### config.mk
export PLATFORM = asap7
export DESIGN_NAME = uart_cmd_regfile
export DESIGN_NICKNAME = d
export VERILOG_FILES = /design/src/rtl/uart_cmd_pkg.sv /design/src/rtl/uart_tx_holdreg.sv /design/src/rtl/uart_cmd_regfile.sv
export SDC_FILE = /design/constraint.sdc
export NUM_CORES = 1
export LEC_CHECK = 0
export BUFFER_PORTS_ARGS = -buffer_cell BUFx2_ASAP7_75t_R
export CORE_MARGIN = 1.2
export CORE_UTILIZATION = 46
export CORNER = BC
export CTS_CLUSTER_DIAMETER = 25
export DETAILED_ROUTE_END_ITERATION = 6
export PLACE_DENSITY = 0.66
export SYNTH_ARGS = -nofsm -noshare
export SYNTH_HDL_FRONTEND = slang
export SYNTH_SLANG_ARGS = --single-unit
### constraint.sdc
# times in ps, capacitances in fF
create_clock -name clk -period 500 [get_ports clk]
set_clock_uncertainty 20 [all_clocks]
set_input_delay 50 -clock clk [delete_from_list [all_inputs] [get_ports clk]]
set_output_delay 50 -clock clk [all_outputs]
set_load 2 [all_outputs]
### src/rtl/uart_cmd_pkg.sv
// uart_cmd_pkg: state encoding, ASCII constants and hex decode shared by the UART command register file.
package uart_cmd_pkg;

    typedef enum logic [2:0] {
        ST_IDLE,
        ST_GET_IDX,
        ST_GET_BITS,
        ST_COMMIT,
        ST_SEND_BITS,
        ST_SEND_ACK,
        ST_SEND_ERR
    } state_t;

    localparam logic [7:0] CH_ACK      = 8'h2A;
    localparam logic [7:0] CH_ERR      = 8'h21;
    localparam logic [7:0] CH_RST      = 8'h52;
    localparam logic [7:0] CH_0        = 8'h30;
    localparam logic [7:0] CH_1        = 8'h31;
    localparam logic [7:0] CH_SET      = 8'h53;
    localparam logic [7:0] CH_GET      = 8'h47;
    localparam logic [7:0] CH_PULSE    = 8'h50;
    localparam logic [7:0] CH_ECHO_ON  = 8'h45;
    localparam logic [7:0] CH_ECHO_OFF = 8'h65;

    // {valid, nibble}; only '0'-'9' and uppercase 'A'-'F' are accepted
    function automatic logic [4:0] hex_nib(input logic [7:0] c);
        return (c >= 8'h30 && c <= 8'h39) ? {1'b1, 4'(c - 8'h30)} :
               (c >= 8'h41 && c <= 8'h46) ? {1'b1, 4'(c - 8'h37)} : 5'd0;
    endfunction

endpackage

### src/rtl/uart_tx_holdreg.sv
// uart_tx_holdreg: single-entry valid/ready byte buffer feeding the UART transmitter.
module uart_tx_holdreg (
    input  logic       clk,
    input  logic       rst_n,
    input  logic       load_i,
    input  logic [7:0] data_i,
    input  logic       ready_i,
    output logic [7:0] data_o,
    output logic       valid_o,
    output logic       busy_o
);
    logic [7:0] data_q;
    logic       valid_q;

    // busy while occupied, including the accept cycle, so a new byte loads the cycle after
    assign busy_o  = valid_q;
    assign data_o  = data_q;
    assign valid_o = valid_q;

    always_ff @(posedge clk) begin
        if (!rst_n) begin
            data_q  <= '0;
            valid_q <= 1'b0;
        end else if (load_i && !valid_q) begin
            data_q  <= data_i;
            valid_q <= 1'b1;
        end else if (valid_q && ready_i) begin
            valid_q <= 1'b0;
        end
    end
endmodule

### src/rtl/uart_cmd_regfile.sv
// uart_cmd_regfile: ASCII command parser driving NUM_REGS x REG_WIDTH control registers over a UART byte stream.
module uart_cmd_regfile
    import uart_cmd_pkg::*;
#(
    parameter int                             NUM_REGS       = 4,
    parameter int                             REG_WIDTH      = 8,
    parameter logic [NUM_REGS*REG_WIDTH-1:0]  RESET_VALUE    = '0,
    parameter int unsigned                    TIMEOUT_CYCLES = 1000000
) (
    input  logic                          clk,
    input  logic                          rst_n,
    input  logic [7:0]                    rx_data,
    input  logic                          rx_valid,
    output logic [7:0]                    tx_data,
    output logic                          tx_valid,
    input  logic                          tx_ready,
    output logic [NUM_REGS*REG_WIDTH-1:0] reg_q,
    output logic [NUM_REGS-1:0]           reg_wr_stb,
    output logic [NUM_REGS-1:0]           cmd_stb,
    output logic                          echo_en,
    output logic                          overrun
);
    localparam int              IW       = NUM_REGS > 1 ? $clog2(NUM_REGS) : 1;
    localparam int              CW       = $clog2(REG_WIDTH + 1);
    localparam logic [CW-1:0]   LAST_BIT = CW'(REG_WIDTH - 1);
    localparam logic [4:0]      NREG     = 5'(NUM_REGS);
    localparam logic [31:0]     TO_LAST  = 32'(TIMEOUT_CYCLES - 1);

    state_t                             state_q;
    logic [NUM_REGS-1:0][REG_WIDTH-1:0] regs_q;
    logic [REG_WIDTH-1:0]               shadow_q, shadow_d, snap_q;
    logic [IW-1:0]                      idx_q;
    logic [7:0]                         cmd_q;
    logic [CW-1:0]                      cnt_q;
    logic [31:0]                        tcnt_q;
    logic [NUM_REGS-1:0]                reg_wr_stb_q, cmd_stb_q;
    logic                               echo_en_q, overrun_q;
    logic                               busy, abort, echo_load, resp_load, idx_ok, bit_ok, timed_out;
    logic [7:0]                         resp_byte;
    logic [4:0]                         hex;

    assign reg_q      = regs_q;
    assign reg_wr_stb = reg_wr_stb_q;
    assign cmd_stb    = cmd_stb_q;
    assign echo_en    = echo_en_q;
    assign overrun    = overrun_q;

    assign hex       = hex_nib(rx_data);
    assign idx_ok    = hex[4] && ({1'b0, hex[3:0]} < NREG);
    assign bit_ok    = rx_data == CH_0 || rx_data == CH_1;
    assign shadow_d  = REG_WIDTH'({shadow_q, rx_data[0]});
    assign abort     = rx_valid && rx_data == CH_RST;
    assign timed_out = TIMEOUT_CYCLES != 0 && !rx_valid && tcnt_q == TO_LAST;
    // echo wins the holding register; a response byte simply waits a cycle
    assign echo_load = echo_en_q && rx_valid && !busy;
    assign resp_load = (state_q inside {ST_SEND_BITS, ST_SEND_ACK, ST_SEND_ERR}) && !busy && !echo_load && !abort;
    assign resp_byte = state_q == ST_SEND_ACK ? CH_ACK :
                       state_q == ST_SEND_ERR ? CH_ERR :
                       snap_q[REG_WIDTH-1]    ? CH_1   : CH_0;

    uart_tx_holdreg u_tx (
        .clk     (clk),
        .rst_n   (rst_n),
        .load_i  (echo_load || resp_load),
        .data_i  (echo_load ? rx_data : resp_byte),
        .ready_i (tx_ready),
        .data_o  (tx_data),
        .valid_o (tx_valid),
        .busy_o  (busy)
    );

    always_ff @(posedge clk) begin
        if (!rst_n) begin
            state_q      <= ST_IDLE;
            regs_q       <= RESET_VALUE;
            shadow_q     <= '0;
            snap_q       <= '0;
            idx_q        <= '0;
            cmd_q        <= '0;
            cnt_q        <= '0;
            tcnt_q       <= '0;
            reg_wr_stb_q <= '0;
            cmd_stb_q    <= '0;
            echo_en_q    <= 1'b0;
            overrun_q    <= 1'b0;
        end else begin
            reg_wr_stb_q <= '0;
            cmd_stb_q    <= '0;
            tcnt_q       <= '0;
            if (echo_en_q && rx_valid && busy) overrun_q <= 1'b1;
            if (abort) begin
                state_q   <= ST_IDLE;
                shadow_q  <= '0;
                cnt_q     <= '0;
                overrun_q <= 1'b0;
            end else begin
                case (state_q)
                    ST_IDLE: if (rx_valid) begin
                        if (rx_data inside {CH_SET, CH_GET, CH_PULSE}) begin
                            cmd_q   <= rx_data;
                            state_q <= ST_GET_IDX;
                        end
                        if (rx_data inside {CH_ECHO_ON, CH_ECHO_OFF}) begin
                            echo_en_q <= rx_data == CH_ECHO_ON;
                            state_q   <= ST_SEND_ACK;
                        end
                    end
                    ST_GET_IDX: if (rx_valid) begin
                        idx_q    <= hex[IW-1:0];
                        cnt_q    <= '0;
                        shadow_q <= '0;
                        snap_q   <= regs_q[hex[IW-1:0]];
                        state_q  <= !idx_ok ? ST_SEND_ERR :
                                    cmd_q == CH_SET ? ST_GET_BITS :
                                    cmd_q == CH_GET ? ST_SEND_BITS : ST_SEND_ACK;
                        if (idx_ok && cmd_q == CH_PULSE) cmd_stb_q[hex[IW-1:0]] <= 1'b1;
                    end else if (timed_out) state_q <= ST_SEND_ERR;
                    else tcnt_q <= tcnt_q + 32'd1;
                    ST_GET_BITS: if (rx_valid) begin
                        if (bit_ok) begin
                            shadow_q <= shadow_d;
                            cnt_q    <= cnt_q + 1'b1;
                            if (cnt_q == LAST_BIT) state_q <= ST_COMMIT;
                        end else state_q <= ST_SEND_ERR;
                    end else if (timed_out) state_q <= ST_SEND_ERR;
                    else tcnt_q <= tcnt_q + 32'd1;
                    ST_COMMIT: begin
                        regs_q[idx_q]       <= shadow_q;
                        reg_wr_stb_q[idx_q] <= 1'b1;
                        state_q             <= ST_SEND_ACK;
                    end
                    ST_SEND_BITS: if (resp_load) begin
                        snap_q <= snap_q << 1;
                        cnt_q  <= cnt_q + 1'b1;
                        if (cnt_q == LAST_BIT) state_q <= ST_SEND_ACK;
                    end
                    // ack/err leave as soon as the byte is taken into the holding register
                    ST_SEND_ACK, ST_SEND_ERR: if (resp_load) state_q <= ST_IDLE;
                    default: state_q <= ST_IDLE;
                endcase
            end
        end
    end
endmodule

# [Word level (Yosys, flattened, before mapping)]
# Cells that the tools add are included.
# Widths: inputs -> output; s select.
[word_totals] n_memories=0 inputBits=12 elab_cells=153 romBits=0 latch_bits=0 ff_bits=116 ramBits=0 out_inout_bits=51
[classes] n_div=0 n_eq_ne=28 addsub=4 mul=0 muxes=44 n_reduce_logical=44 shifts=0 bitwise=7 magnitude_cmp=9
[op_table] cell="$eq 8x7->1 const B" n=9
[op_table] cell="$mux 8" n=8
[op_table] cell="$mux 3" n=13
[op_table] cell="$add 32x1->32 const B" n=1
[op_table] cell="$bwmux 32" n=1
[op_table] cell="$eq 32x20->1 const B" n=1
[op_table] cell="$pmux 8 s2" n=2
[op_table] cell="$mux 5" n=4
[op_table] cell="$pmux 3 s6" n=1
[op_table] cell="$bmux 8 s2" n=1
[op_table] cell="$demux 8 s2" n=1
[op_table] cell="$eq 8x6->1 const B" n=2
[op_table] cell="$logic_and 1x1->1" n=16
[op_table] cell="$mux 4" n=4
[op_table] cell="$reduce_and 4->1" n=4
[op_table] cell="$ne 2x2->1 const B" n=6
[op_table] cell="$pmux 4 s3" n=1
[op_table] cell="$reduce_or 5->1" n=2
[op_table] cell="$eq 3x3->1 const B" n=3
[op_table] cell="$reduce_bool 3->1" n=3
[op_table] cell="$ge 8x6->1 const B" n=1
[op_table] cell="$ge 8x7->1 const B" n=1
[op_table] cell="$le 8x6->1 const B" n=1
[op_table] cell="$le 8x7->1 const B" n=1
[op_table] cell="25 further kinds" n=49

# [Depth between registers and ports, before layout]
# Gate-level depths: netlist (run 1).
[logic_depth] word_depth=9 ltp_mapped=9 depth_no_buf=6

# [Modules after synthesis]
# A second synthesis (run 1) with hierarchy kept.
[hier_totals] cells_unflattened=702 area_unflattened_um2=88.194
[modules_own_cells] module="uart_cmd_regfile" cells_per_inst=651 instances=1 seq_area_each_um2=31.201 area_each_um2=81.604
[modules_own_cells] module="uart_tx_holdreg" cells_per_inst=51 instances=1 seq_area_each_um2=2.624 area_each_um2=6.590

# [Worst setup path before layout (run 1)]
# OpenSTA, ideal clock, no wires.
[synth_timing] path_kind="reg-to-reg" from="register tcnt_q[0]" to="register tcnt_q[22]" path_stages_with_launch=9 arrival_time_ps=264.6 path_slack_ps=200.5 t_required_ps=465.1 n_path_buf=2 setup_time_ps=14.9 synth_period_minus_slack_ps=299.5 path_cell_list="DFFHQNx1 OR5x2 OR4x1 BUFx6f OR5x1 BUFx6f OR4x1 XOR2x2 AND2x4"
[synth_via] elab_chain_cells=3 word_cells_on_any_way=4 cone_classes="1 x add/sub; 1 x eq/ne; 2 x reduce/logical"
[synth_rtl] item="from (decl)" line_no="uart_cmd_regfile.sv:35" rtl="logic [31:0] tcnt_q;"
[synth_rtl] item="from (signal assigned)" line_no="uart_cmd_regfile.sv:118" rtl="else tcnt_q <= tcnt_q + 32'd1;"
[synth_rtl] item="from (signal assigned)" line_no="uart_cmd_regfile.sv:126" rtl="else tcnt_q <= tcnt_q + 32'd1;"
[synth_rtl] item="parallel branches: the longest is 3 deep, another holds $add 32x1->32"
# Several ways; the timed one is not identified.
# A chain may end at the register's enable or synchronous reset.

# [Worst setup path in the final report (run 1)]
[layout_timing] from="register tcnt_q[0]" to="register tcnt_q[31]"
# Same word-level chain as after synthesis.

==> results.py, run 1 <==
metrics = {
    "route": {
        "wire_per_inst_um": 2.06,
        "viasPerCell": 7.41,
        "ant_nets": 0,
        "firstDrtPassIters": 4,
        "drt-total-wl_um": 1760,
        "drt_iter0_drc": 190,
        "vias": 6300,
        "route.detailed.drc": 0,
    },
    "clock_network": {
        "h-tree-depth": 4,
        "clk_pin_slew_worst_paths_ps": 11,
        "cts_buffers": 17,
        "cts-resized-gates": 0,
        "clock_latency_ps": 61,
        "clkSinkCount": 116,
        "cts_tree": "built",
        "cts-root-buf": "BUFx4",
        "clock_path_buffers": 2,
    },
    "power_and_ir_drop": {
        "powerDensity_nw_per_um2": 9750,
        "p_leak_nw": 64.6,
        "peakVddDrop_mv": 2.85,
        "power_mw": 0.946,
    },
    "synth": {
        "ys.flop_type": "DFFHQNx1",
        "synthCells": 692,
        "yosysTopAreaCell": "DFFHQNx1",
        "synth_area_um2": 86.5,
        "yosysUniqueCellTypes": 36,
        "ys_ff_latch": 116,
        "synth_fp_nets": 704,
        "async_flop_share_pct": 0,
        "avgSynthCellArea_um2": 0.125,
        "synth_top_area_share_pct": 39.1,
        "seq_area_frac_synth_pct": 39.1,
        "ys_warn_count": 1,
        "synth_area_leaders": "DFFHQNx1 39%, NAND2x1 8.8%, OA211x2 7.3%, AND3x1 5.0%, INVx1 4.4%",
    },
    "final_layout": {
        "diodes": 0,
        "nets": 750,
        "drive_above_1_share_pct": 32.1,
        "final_area_um2": 97.1,
        "syn_to_final_growth_pct": 12.3,
        "final_core_util_pct": 52.7,
        "instances_no_fill": 850,
    },
    "worst_setup_path": {
        "crit_required_ps": 531,
        "cp-start-kind": "flop",
        "cp_common_cell": "OR5x1",
        "regToRegSetupSlack_ps": 179,
        "critPathKind": "flop to flop",
        "r2r_end": "tcnt_q[31]$_SDFF_PP0_",
        "critPathMaxStageDelay_ps": 63,
        "crit_chain": "OR5x2, OR4x1, OR5x1, OR5x1, XOR2x2, AND2x2",
        "r2r-start": "tcnt_q[0]$_SDFF_PP0_",
        "reg2regPathDepth": 6,
        "crit_path_end_kind": "flop",
        "cp_slowest_cell": "OR5x1",
        "cp.arrival_ps": 352,
        "cp_max_fo": 12,
    },
    "floorplanning": {
        "start_util_pct": 46.9,
        "coreArea_um2": 184,
        "die_area_um2": 260,
        "dieWidth_um": 16.1,
        "die_y_um": 16.1,
        "rows": 50,
        "ios": 63,
    },
    "place": {
        "dp_hpwl_um": 1240,
        "globalplace.congestion": 0.574,
        "port-buffer-count": 62,
        "placed_area_um2": 90.9,
        "dpl.cell_count": 815,
    },
    "hold_path": {
        "worstHoldPathCells": 3,
        "holdPathEnd": "u_tx.data_o[6]$_SDFFE_PN0P_",
        "worstHoldPathType": "input port to flop",
        "hp-start": "rx_data[6]",
    },
    "timing": {
        "min_period_ps": 321,
        "slew_headroom_pct": 50.5,
        "worst_pin_slew_ps": 158,
        "setup_viol": 0,
        "hold_viol_final": 0,
        "drv_slew": 0,
        "fin_crit_sh_pct": 64.2,
        "tns_ps": 0,
        "max_freq_mhz": 3110,
        "rsz0062_at_grt": "no",
    },
    "global_routing": {
        "track_usage_pct": 8.23,
        "grt_max_degree": 56,
        "grt_pass1_wl_um": 2810,
        "grt.m2_usage_pct": 19.3,
        "grt_remaining_overflow": 0,
        "grt_util_m4_pct": 2.02,
        "grt.busiest_layer": "M2",
        "use_m3_pct": 15.9,
        "grt_pass1_vias": 5767,
    },
    "flow_run": {
        "max_cap_violations": 0,
    },
    "status": {
        "status": "completed",
    },
}
-- where the power goes --
part           switching, mW  internal [mW]  leakage (nW)
Clock                  0.153          0.316          5.53
Sequential           0.00763          0.361          19.1
Combinational         0.0660         0.0435          39.9
Total                  0.226          0.720          64.6
-- flip-flops by register name, summed over array words and instances, names as in the netlist, 8 cells and up --
register	flops
cmd_q	8
u_tx.data_o	8
snap_q	8
reg_q	32
shadow_q	8
tcnt_q	32
-- critical path: cells and delay by family, from the launching register on --
kind             cells  cell delay [ps]
XOR/XNOR             1               26
AND/OR/NAND/NOR      5              214
flip-flops           1               47
-- final cells by class --
type / instances / area (um^2)
multi-input combinational: 449 / 45.8
tap: 100 / 2.92
fill: 926 / 87.3
clock inverter: 4 / 0.292
inverter: 87 / 3.81
sequential: 116 / 33.8
clock buffer: 27 / 5.60
timing repair buffer: 67 / 4.90
-- worst max path at each step --
stage	from	slack [ps]	endpoint
2_1_floorplan	tcnt_q[0]$_SDFF_PP0_	200	tcnt_q[22]$_SDFF_PP0_
3_3_place_gp	rx_valid	164	tcnt_q[23]$_SDFF_PP0_
3_5_place_dp	rx_valid	160	tcnt_q[23]$_SDFF_PP0_
4_1_cts	tcnt_q[0]$_SDFF_PP0_	180	tcnt_q[31]$_SDFF_PP0_
5_1_grt	state_q[1]$_SDFFE_PP0P_	166	tcnt_q[12]$_SDFF_PP0_
6_report	tcnt_q[0]$_SDFF_PP0_	179	tcnt_q[31]$_SDFF_PP0_
-- cells in the mapped netlist (all sizes together) (10+ instances only) --
master / count
AO32: 10
NOR2: 42
AND3: 49
AND2: 25
OR2: 14
DFFHQN: 116
OR4: 18
INV: 87
BUF: 40
OR3: 22
AND4: 15
AO21: 15
OA211: 54
NAND2: 87
OAI21: 12
AND5: 10
OA21: 31
-- layout by cell type, fill, tap and decap left out, drive strengths merged, types with 2 or more instances in the layout --
| master | instances |
|---|---|
| AND3 | 49 |
| DFFHQN | 116 |
| AND5 | 10 |
| AND4 | 15 |
| AND2 | 25 |
| OR4 | 18 |
| AO21 | 15 |
| OR5 | 6 |
| OR2 | 14 |
| AOI211 | 2 |
| NAND2 | 87 |
| NOR2 | 42 |
| OA211 | 54 |
| NOR3 | 2 |
| AOI21 | 3 |
| AO22 | 7 |
| AO221 | 8 |
| XNOR2 | 3 |
| XOR2 | 7 |
| OAI21 | 12 |
| OA21 | 31 |
| AO32 | 10 |
| OA31 | 3 |
| INV | 91 |
| OR3 | 22 |
| BUF | 94 |
-- per-stage QoR --
step                hold slack (ps)  setup WS, ps
detailed placement             19.6           160
global route                   1.64           166
CTS                            1.55           180
finish                         3.07           179
global placement               19.0           164
floorplan                      17.4           200
-- timing repair --
item,in CTS,in global routing
setup buffers,0,0
hold buffers,4,0
hold endpoints to repair,3,0
-- kinds of logic (layout without fill, tap and decap cells) --
| family | after synthesis | count (layout) | share of synthesized area, % |
|---|---|---|---|
| XOR/XNOR | 10 | 10 | 1.85 |
| buffers and inverters | 127 | 185 | 7.94 |
| AO/OA/AOI/OAI | 149 | 149 | 20.2 |
| flip-flops | 116 | 116 | 39.1 |
| AND/OR/NAND/NOR | 290 | 290 | 30.9 |
-- routing by layer --
metal / routed length (um) / vias up
M7: 0 / -
M6: 0 / 0
M5: 67 / 0
M4: 128 / 64
M3: 842 / 371
M2: 716 / 3372
M1: - / 2493
(Power assumes the default switching activity.)
==> run 2: changes to the inputs <==
--- a/config.mk
+++ b/config.mk
@@ -5,13 +5,14 @@
 export SDC_FILE = /design/constraint.sdc
 export NUM_CORES = 1
 export LEC_CHECK = 0
+export ABC_AREA = 1
 export BUFFER_PORTS_ARGS = -buffer_cell BUFx2_ASAP7_75t_R
 export CORE_MARGIN = 1.2
 export CORE_UTILIZATION = 46
 export CORNER = BC
 export CTS_CLUSTER_DIAMETER = 25
 export DETAILED_ROUTE_END_ITERATION = 6
-export PLACE_DENSITY = 0.66
+export PLACE_DENSITY = 0.68
 export SYNTH_ARGS = -nofsm -noshare
 export SYNTH_HDL_FRONTEND = slang
 export SYNTH_SLANG_ARGS = --single-unit
==> constraint.sdc (replaced) <==
# times in ps, capacitances in fF
create_clock -name clk -period 270 [get_ports clk]
set_clock_uncertainty 20 [all_clocks]
set_input_delay 27 -clock clk [delete_from_list [all_inputs] [get_ports clk]]
set_output_delay 27 -clock clk [all_outputs]
set_load 2 [all_outputs]
==> run 2 against run 1 <==
Net effect:
- clock-buffer cell count unchanged
- critical path depth increased by 4
- cell count increased by 18%
- largest power group is now combinational logic
- sequential share of layout area decreased by 5.0 points
- combinational power increased to 8.4 times the previous value
- core utilization increased by 1.4 points
- total power increased to 2.7 times the previous value
- global-route usage decreased by 0.46 points
- hold slack got worse by 2.4 ps
- clock power increased by 68%
- fmax increased by 30%
- first-iteration DRC count decreased by 39%
==> results.py, run 2 <==
metrics = {
    "status": {
        "status": "completed",
    },
    "synth": {
        "synthCells": 789,
        "synthTopCellsByCount": "127 x INVx1, 116 x DFFHQNx1, 103 x NOR2x1",
        "synth_area_leaders": "DFFHQNx1 34%, NOR2x1 9.0%, OAI21x1 6.4%, NAND2x1 6.2%, AOI21x1 5.8%",
        "async_flop_share_pct": 0,
        "synth_top_area_share_pct": 33.9,
        "ys_ff_latch": 116,
        "seq_area_frac_synth_pct": 33.9,
        "avgSynthCellArea_um2": 0.126,
        "ys.flop_type": "DFFHQNx1",
        "synth_area_um2": 99.8,
        "yosysMostFrequentCell": "INVx1",
        "yosysUniqueCellTypes": 40,
        "ys_warn_count": 1,
        "yosysTopAreaCell": "DFFHQNx1",
        "synth_fp_nets": 801,
    },
    "timing": {
        "tns_ps": 0,
        "fin_crit_sh_pct": 91.2,
        "hold_viol_final": 0,
        "rsz0062_at_grt": "no",
        "worst_pin_slew_ps": 83.1,
        "setup_viol": 0,
        "setup_slack_ps": 23.6,
        "slew_headroom_pct": 74.0,
        "drv_slew": 0,
        "min_period_ps": 246,
        "max_freq_mhz": 4060,
    },
    "worst_setup_path": {
        "cp_top_family": "simple AND/OR/NAND/NOR gates",
        "crit_required_ps": 299,
        "crit_path_end_kind": "flop",
        "cp.arrival_ps": 275,
        "critPathKind": "flop to flop",
        "cp_num_buf_inv": 3,
        "cp-start-kind": "flop",
        "r2r_end": "tcnt_q[28]$_SDFF_PP0_",
        "regToRegSetupSlack_ps": 24,
        "r2r-start": "state_q[0]$_SDFFE_PP0P_",
        "critPathMaxStageDelay_ps": 54,
        "cp_slowest_cell": "DFFHQNx1",
        "cp_common_cell": "NAND2x2",
        "crit_chain": "INVx3, AND3x4, INVx2, NAND2x2, NAND2x2, NOR2x2, AND2x4, BUFx6f, OAI21x1, AOI21x1",
        "cp_max_fo": 14,
        "reg2regPathDepth": 10,
    },
    "global_routing": {
        "grt_remaining_overflow": 0,
        "track_usage_pct": 7.78,
        "grt_max_degree": 43,
        "grt_pass1_vias": 6303,
        "grt_pass1_wl_um": 3040,
    },
    "hold_path": {
        "worstHoldPathType": "input port to flop",
        "worstHoldPathCells": 6,
        "holdPathEnd": "u_tx.data_o[4]$_SDFFE_PN0P_",
        "hp-start": "rx_data[4]",
    },
    "floorplanning": {
        "die_y_um": 17.1,
        "coreArea_um2": 209,
        "dieWidth_um": 17.1,
        "die_area_um2": 293,
        "ios": 63,
        "rows": 53,
        "start_util_pct": 47.6,
    },
    "clock_network": {
        "clock_path_buffers": 2,
        "cts_tree": "built",
        "cts-root-buf": "BUFx4",
        "clkSinkCount": 116,
        "h-tree-depth": 4,
        "clk_pin_slew_worst_paths_ps": 11,
        "post-cts-setup-buffers": 0,
        "cts_buffers": 17,
        "cts-hold-fix-buffers": 30,
        "cts-resized-gates": 0,
        "clock_latency_ps": 63,
    },
    "power_and_ir_drop": {
        "combPwrFrac_pct": 36.2,
        "p_clk_share_pct": 30.9,
        "p_switching_mw": 0.928,
        "p_leak_nw": 68.9,
        "p_sw_share_pct": 36.3,
        "pwr-share-seq_pct": 32.9,
        "powerDensity_nw_per_um2": 22600,
        "internal_power_mw": 1.63,
        "power_mw": 2.56,
        "peakVddDrop_mv": 6.59,
    },
    "place": {
        "post-place-ws_ps": 23.6,
        "globalplace.congestion": 0.554,
        "port-buffer-count": 62,
        "dp_hpwl_um": 1360,
    },
    "flow_run": {
        "max_cap_violations": 0,
    },
    "final_layout": {
        "final_common_cell": "INVx1",
        "drive_above_1_share_pct": 26.9,
        "mostFrequentLayoutCells": "127 x INVx1, 116 x DFFHQNx1, 103 x NOR2x1",
        "nets": 900,
        "syn_to_final_growth_pct": 13.6,
        "nFillCells": 1158,
        "diodes": 0,
    },
    "route": {
        "route.detailed.drc": 0,
        "drt-total-wl_um": 1850,
        "vias": 6673,
        "drt_iter0_drc": 116,
        "firstDrtPassIters": 3,
        "wire_per_inst_um": 1.83,
        "viasPerCell": 6.63,
        "ant_nets": 0,
    },
}
## run 2: worst max path at each step
stage | start | end | slack (ps) | depth (start not counted)
2_1_floorplan | state_q[2]$_SDFFE_PP0P_ | cnt_q[0]$_SDFFE_PP0P_ | 36 | 8
3_3_place_gp | tcnt_q[0]$_SDFF_PP0_ | tcnt_q[29]$_SDFF_PP0_ | 24 | 9
5_1_grt | state_q[0]$_SDFFE_PP0P_ | tcnt_q[28]$_SDFF_PP0_ | 15 | 10
6_report | state_q[0]$_SDFFE_PP0P_ | tcnt_q[28]$_SDFF_PP0_ | 24 | 10
3_5_place_dp | state_q[0]$_SDFFE_PP0P_ | tcnt_q[27]$_SDFF_PP0_ | 24 | 9
4_1_cts | state_q[0]$_SDFFE_PP0P_ | tcnt_q[28]$_SDFF_PP0_ | 25 | 10
## run 2: power groups by stage
stage / sequential, mW / clock (mW) / combinational [mW]
after floorplan: 0.844 / 0 / 0.830
after global routing: 0.844 / 0.821 / 0.970
after CTS: 0.841 / 0.797 / 0.928
final: 0.841 / 0.790 / 0.926
after global placement: 0.860 / 0 / 0.911
after detailed placement: 0.861 / 0 / 0.911
## run 2: final cells by class
cell class,instances,area [um^2],area share (%)
Inverter,140,6.47,5.71
Timing Repair Buffer,113,8.72,7.70
Multi-Input combinational cell,500,55.8,49.3
Clock inverter,5,0.394,0.347
Sequential cell,116,33.8,29.9
Tap cell,106,3.09,2.73
Clock buffer,27,4.96,4.38
## run 2: metrics by stage
stage                     std cells  cell area, um^2  hold slack (ps)  util [%]
after global placement          945              106             15.8      50.5
after CTS                      1007              113             1.09      54.1
final                          1007              113            0.674      54.1
after detailed placement        945              106             16.2      50.5
after floorplan                 789             99.8             11.2         -
after global routing           1007              113           0.0701      54.1
## run 2: logic make-up after synthesis
family                 share of synthesized area (%)
XOR/XNOR                                       0.965
flip-flops                                      33.9
buffers and inverters                           10.1
AND/OR/NAND/NOR                                 30.8
AO/OA/AOI/OAI                                   24.2
## run 2: routing by layer
layer	vias up	track usage (%)	routed length, um
M7	-	0	0
M6	0	0	0
M5	0	1.92	38
M4	52	1.66	102
M3	266	15.5	909
M2	3606	18.7	797
M1	2749	-	-
## run 2: worst min-delay path, stage by stage
cell and delay (ps):
BUFx2 11, BUFx2 14, BUFx2 15, AOI22x1 8, BUFx2 14, AOI21x1 6
==> run 3: changes to the inputs <==
--- a/config.mk
+++ b/config.mk
@@ -6,13 +6,14 @@
 export NUM_CORES = 1
 export LEC_CHECK = 0
 export ABC_AREA = 1
-export BUFFER_PORTS_ARGS = -buffer_cell BUFx2_ASAP7_75t_R
 export CORE_MARGIN = 1.2
 export CORE_UTILIZATION = 46
 export CORNER = BC
 export CTS_CLUSTER_DIAMETER = 25
 export DETAILED_ROUTE_END_ITERATION = 6
-export PLACE_DENSITY = 0.68
+export DONT_BUFFER_PORTS = 1
+export PLACE_DENSITY = 0.66
+export REMOVE_ABC_BUFFERS = 1
 export SYNTH_ARGS = -nofsm -noshare
 export SYNTH_HDL_FRONTEND = slang
 export SYNTH_SLANG_ARGS = --single-unit
==> run 3 against run 2 <==
Net effect:
- flip-flop and latch count stayed put
- via count is 1.6% lower
- largest power group is now clock
- non-clock buffer count fell by 46
- clock power rose by 21%
- register-to-register slack worse by 12 ps
- die area did not move
- clock-buffer cell count grew 4
- combinational power decreased by 1%
- global-route usage increased by 0.41 points
==> results.py, run 3 (synthesis gave the netlist of run 2 again) <==
metrics = {
    "place": {
        "dp_hpwl_um": 1390,
        "port-buffer-count": 0,
        "placed_area_um2": 101,
        "globalplace.congestion": 0.562,
    },
    "clock_network": {
        "clk_pin_slew_worst_paths_ps": 11,
        "clkSinkCount": 116,
        "h-tree-depth": 4,
        "clock_path_buffers": 2,
        "cts_buffers": 17,
        "clock_latency_ps": 63,
        "cts-root-buf": "BUFx4",
        "cts_tree": "built",
    },
    "final_layout": {
        "final-seq-area_um2": 33.9,
        "syn_to_final_growth_pct": 11.3,
        "multi_input_area_um2": 55.8,
        "nets": 854,
        "final_area_um2": 111,
        "final_common_cell": "INVx1",
        "mostFrequentLayoutCells": "126 x INVx1, 113 x DFFHQNx1, 103 x NOR2x1",
        "drive_above_1_share_pct": 23.4,
        "final_core_util_pct": 53.0,
        "diodes": 0,
        "nFillCells": 1031,
    },
    "timing": {
        "slew_headroom_pct": 59.7,
        "setup_viol": 0,
        "max_freq_mhz": 3870,
        "hold_viol_final": 0,
        "worst_pin_slew_ps": 129,
        "rsz0062_at_grt": "no",
        "min_period_ps": 258,
        "fin_crit_sh_pct": 95.6,
        "tns_ps": 0,
        "drv_slew": 0,
    },
    "worst_setup_path": {
        "cp_max_fo": 6,
        "critPathKind": "flop to flop",
        "r2r-start": "state_q[1]$_SDFFE_PP0P_",
        "regToRegSetupSlack_ps": 12,
        "cp.arrival_ps": 290,
        "cp-start-kind": "flop",
        "reg2regPathDepth": 10,
        "crit_path_end_kind": "flop",
        "crit_required_ps": 302,
        "r2r_end": "u_tx.busy_o$_SDFFE_PN0P_",
    },
    "floorplanning": {
        "die_y_um": 17.1,
        "dieWidth_um": 17.1,
        "ios": 63,
        "coreArea_um2": 209,
        "rows": 53,
        "die_area_um2": 293,
        "start_util_pct": 47.6,
    },
    "flow_run": {
        "max_cap_violations": 0,
    },
    "hold_path": {
        "worstHoldPathCells": 4,
        "hp-start": "rst_n",
        "worstHoldPathType": "input port to flop",
        "holdPathEnd": "reg_wr_stb[3]$_SDFF_PP0_",
    },
    "route": {
        "viasPerCell": 6.83,
        "wl_m4_um": 158,
        "drt_iter0_drc": 100,
        "drt-total-wl_um": 1950,
        "wl_m3_um": 958,
        "vias": 6565,
        "ant_nets": 0,
        "drt-m2-wl_um": 790,
        "route.detailed.drc": 0,
        "firstDrtPassIters": 4,
        "wire_per_inst_um": 2.02,
    },
    "power_and_ir_drop": {
        "p_clk_share_pct": 35.1,
        "p_switching_mw": 0.923,
        "p_leak_nw": 67.1,
        "pwr-share-seq_pct": 31.2,
        "internal_power_mw": 1.79,
        "power_mw": 2.71,
        "p_sw_share_pct": 34.1,
        "powerDensity_nw_per_um2": 24400,
        "combPwrFrac_pct": 33.7,
        "peakVddDrop_mv": 8.50,
    },
    "global_routing": {
        "grt_pass1_wl_um": 3170,
        "grt_pass1_vias": 6258,
        "grt_max_degree": 43,
        "track_usage_pct": 8.19,
        "grt_remaining_overflow": 0,
    },
    "status": {
        "status": "completed",
    },
}
## run 3: cell types whose count changed in the layout (fill, tap and decap cells not counted), moves of 2 or more
cell	previous run	this run
INVx3	7	4
BUFx12	2	8
BUFx6f	3	0
BUFx2	95	50
DFFHQNx1	116	113
DFFHQNx2	0	3
BUFx4f	4	2
## run 3: critical path: stages, from the launching register on
cell and delay (ps):
DFFHQNx2 53, BUFx3 21, OA21x2 18, AND3x1 19, NAND2x1 17, AND2x2 28, INVx1 14, OA21x2 19
BUFx2 12, BUFx2 12, BUFx2 12
## run 3: what timing repair did
item / 4_1_cts / 5_1_grt
gates resized for setup: 0 / 4
setup buffers: 0 / 0
endpoints found under the setup margin: 0 / 1
endpoints found under the hold margin: 69 / 0
hold buffers: 48 / 0
## run 3: cell type report
cell class | instances | area share, %
clock buffers | 31 | 5.84
multi-input cells | 500 | 50.3
well taps | 106 | 2.78
flip-flops and latches | 116 | 30.5
clock inverters | 1 | 0.0657
repair buffers | 67 | 4.65
inverters | 140 | 5.84
## run 3: per-stage QoR
step,setup WS (ps),hold slack [ps],instances
floorplan,-7.64,5.75,756
global placement,22.3,8.84,881
detailed placement,19.9,9.18,881
CTS,5.52,0.0809,961
global route,5.04,1.01,961
finish,11.8,1.66,961
## run 3: layer usage
metal,up-vias,GRT usage [%],part of all wire [%]
M7,-,0,0
M5,0,1.57,2.0
M1,2657,-,-
M6,0,0,0
M3,315,16.5,49
M2,3536,19.2,41
M4,57,2.50,8.1
## run 3: power groups by stage
| stage | Clock [mW] | Sequential, mW | Combinational (mW) |
|---|---|---|---|
| floorplan | 0 | 0.859 | 0.762 |
| global placement | 0 | 0.860 | 0.870 |
| detailed placement | 0 | 0.862 | 0.882 |
| CTS | 0.958 | 0.842 | 0.913 |
| global route | 0.982 | 0.849 | 0.956 |
| finish | 0.952 | 0.845 | 0.913 |
## run 3: how the worst max path moves through the flow
stage / startpoint / to / slack [ps] / depth (start not counted)
CTS: state_q[2]$_SDFFE_PP0P_ / u_tx.busy_o$_SDFFE_PN0P_ / 6 / 10
finish: state_q[1]$_SDFFE_PP0P_ / u_tx.busy_o$_SDFFE_PN0P_ / 12 / 10
global placement: state_q[1]$_SDFFE_PP0P_ / tcnt_q[29]$_SDFF_PP0_ / 22 / 10
floorplan: rx_data[4] / idx_q[0]$_SDFFE_PN0P_ / -8 / 8
global route: state_q[1]$_SDFFE_PP0P_ / u_tx.busy_o$_SDFFE_PN0P_ / 5 / 10
detailed placement: state_q[1]$_SDFFE_PP0P_ / tcnt_q[2]$_SDFF_PP0_ / 20 / 9
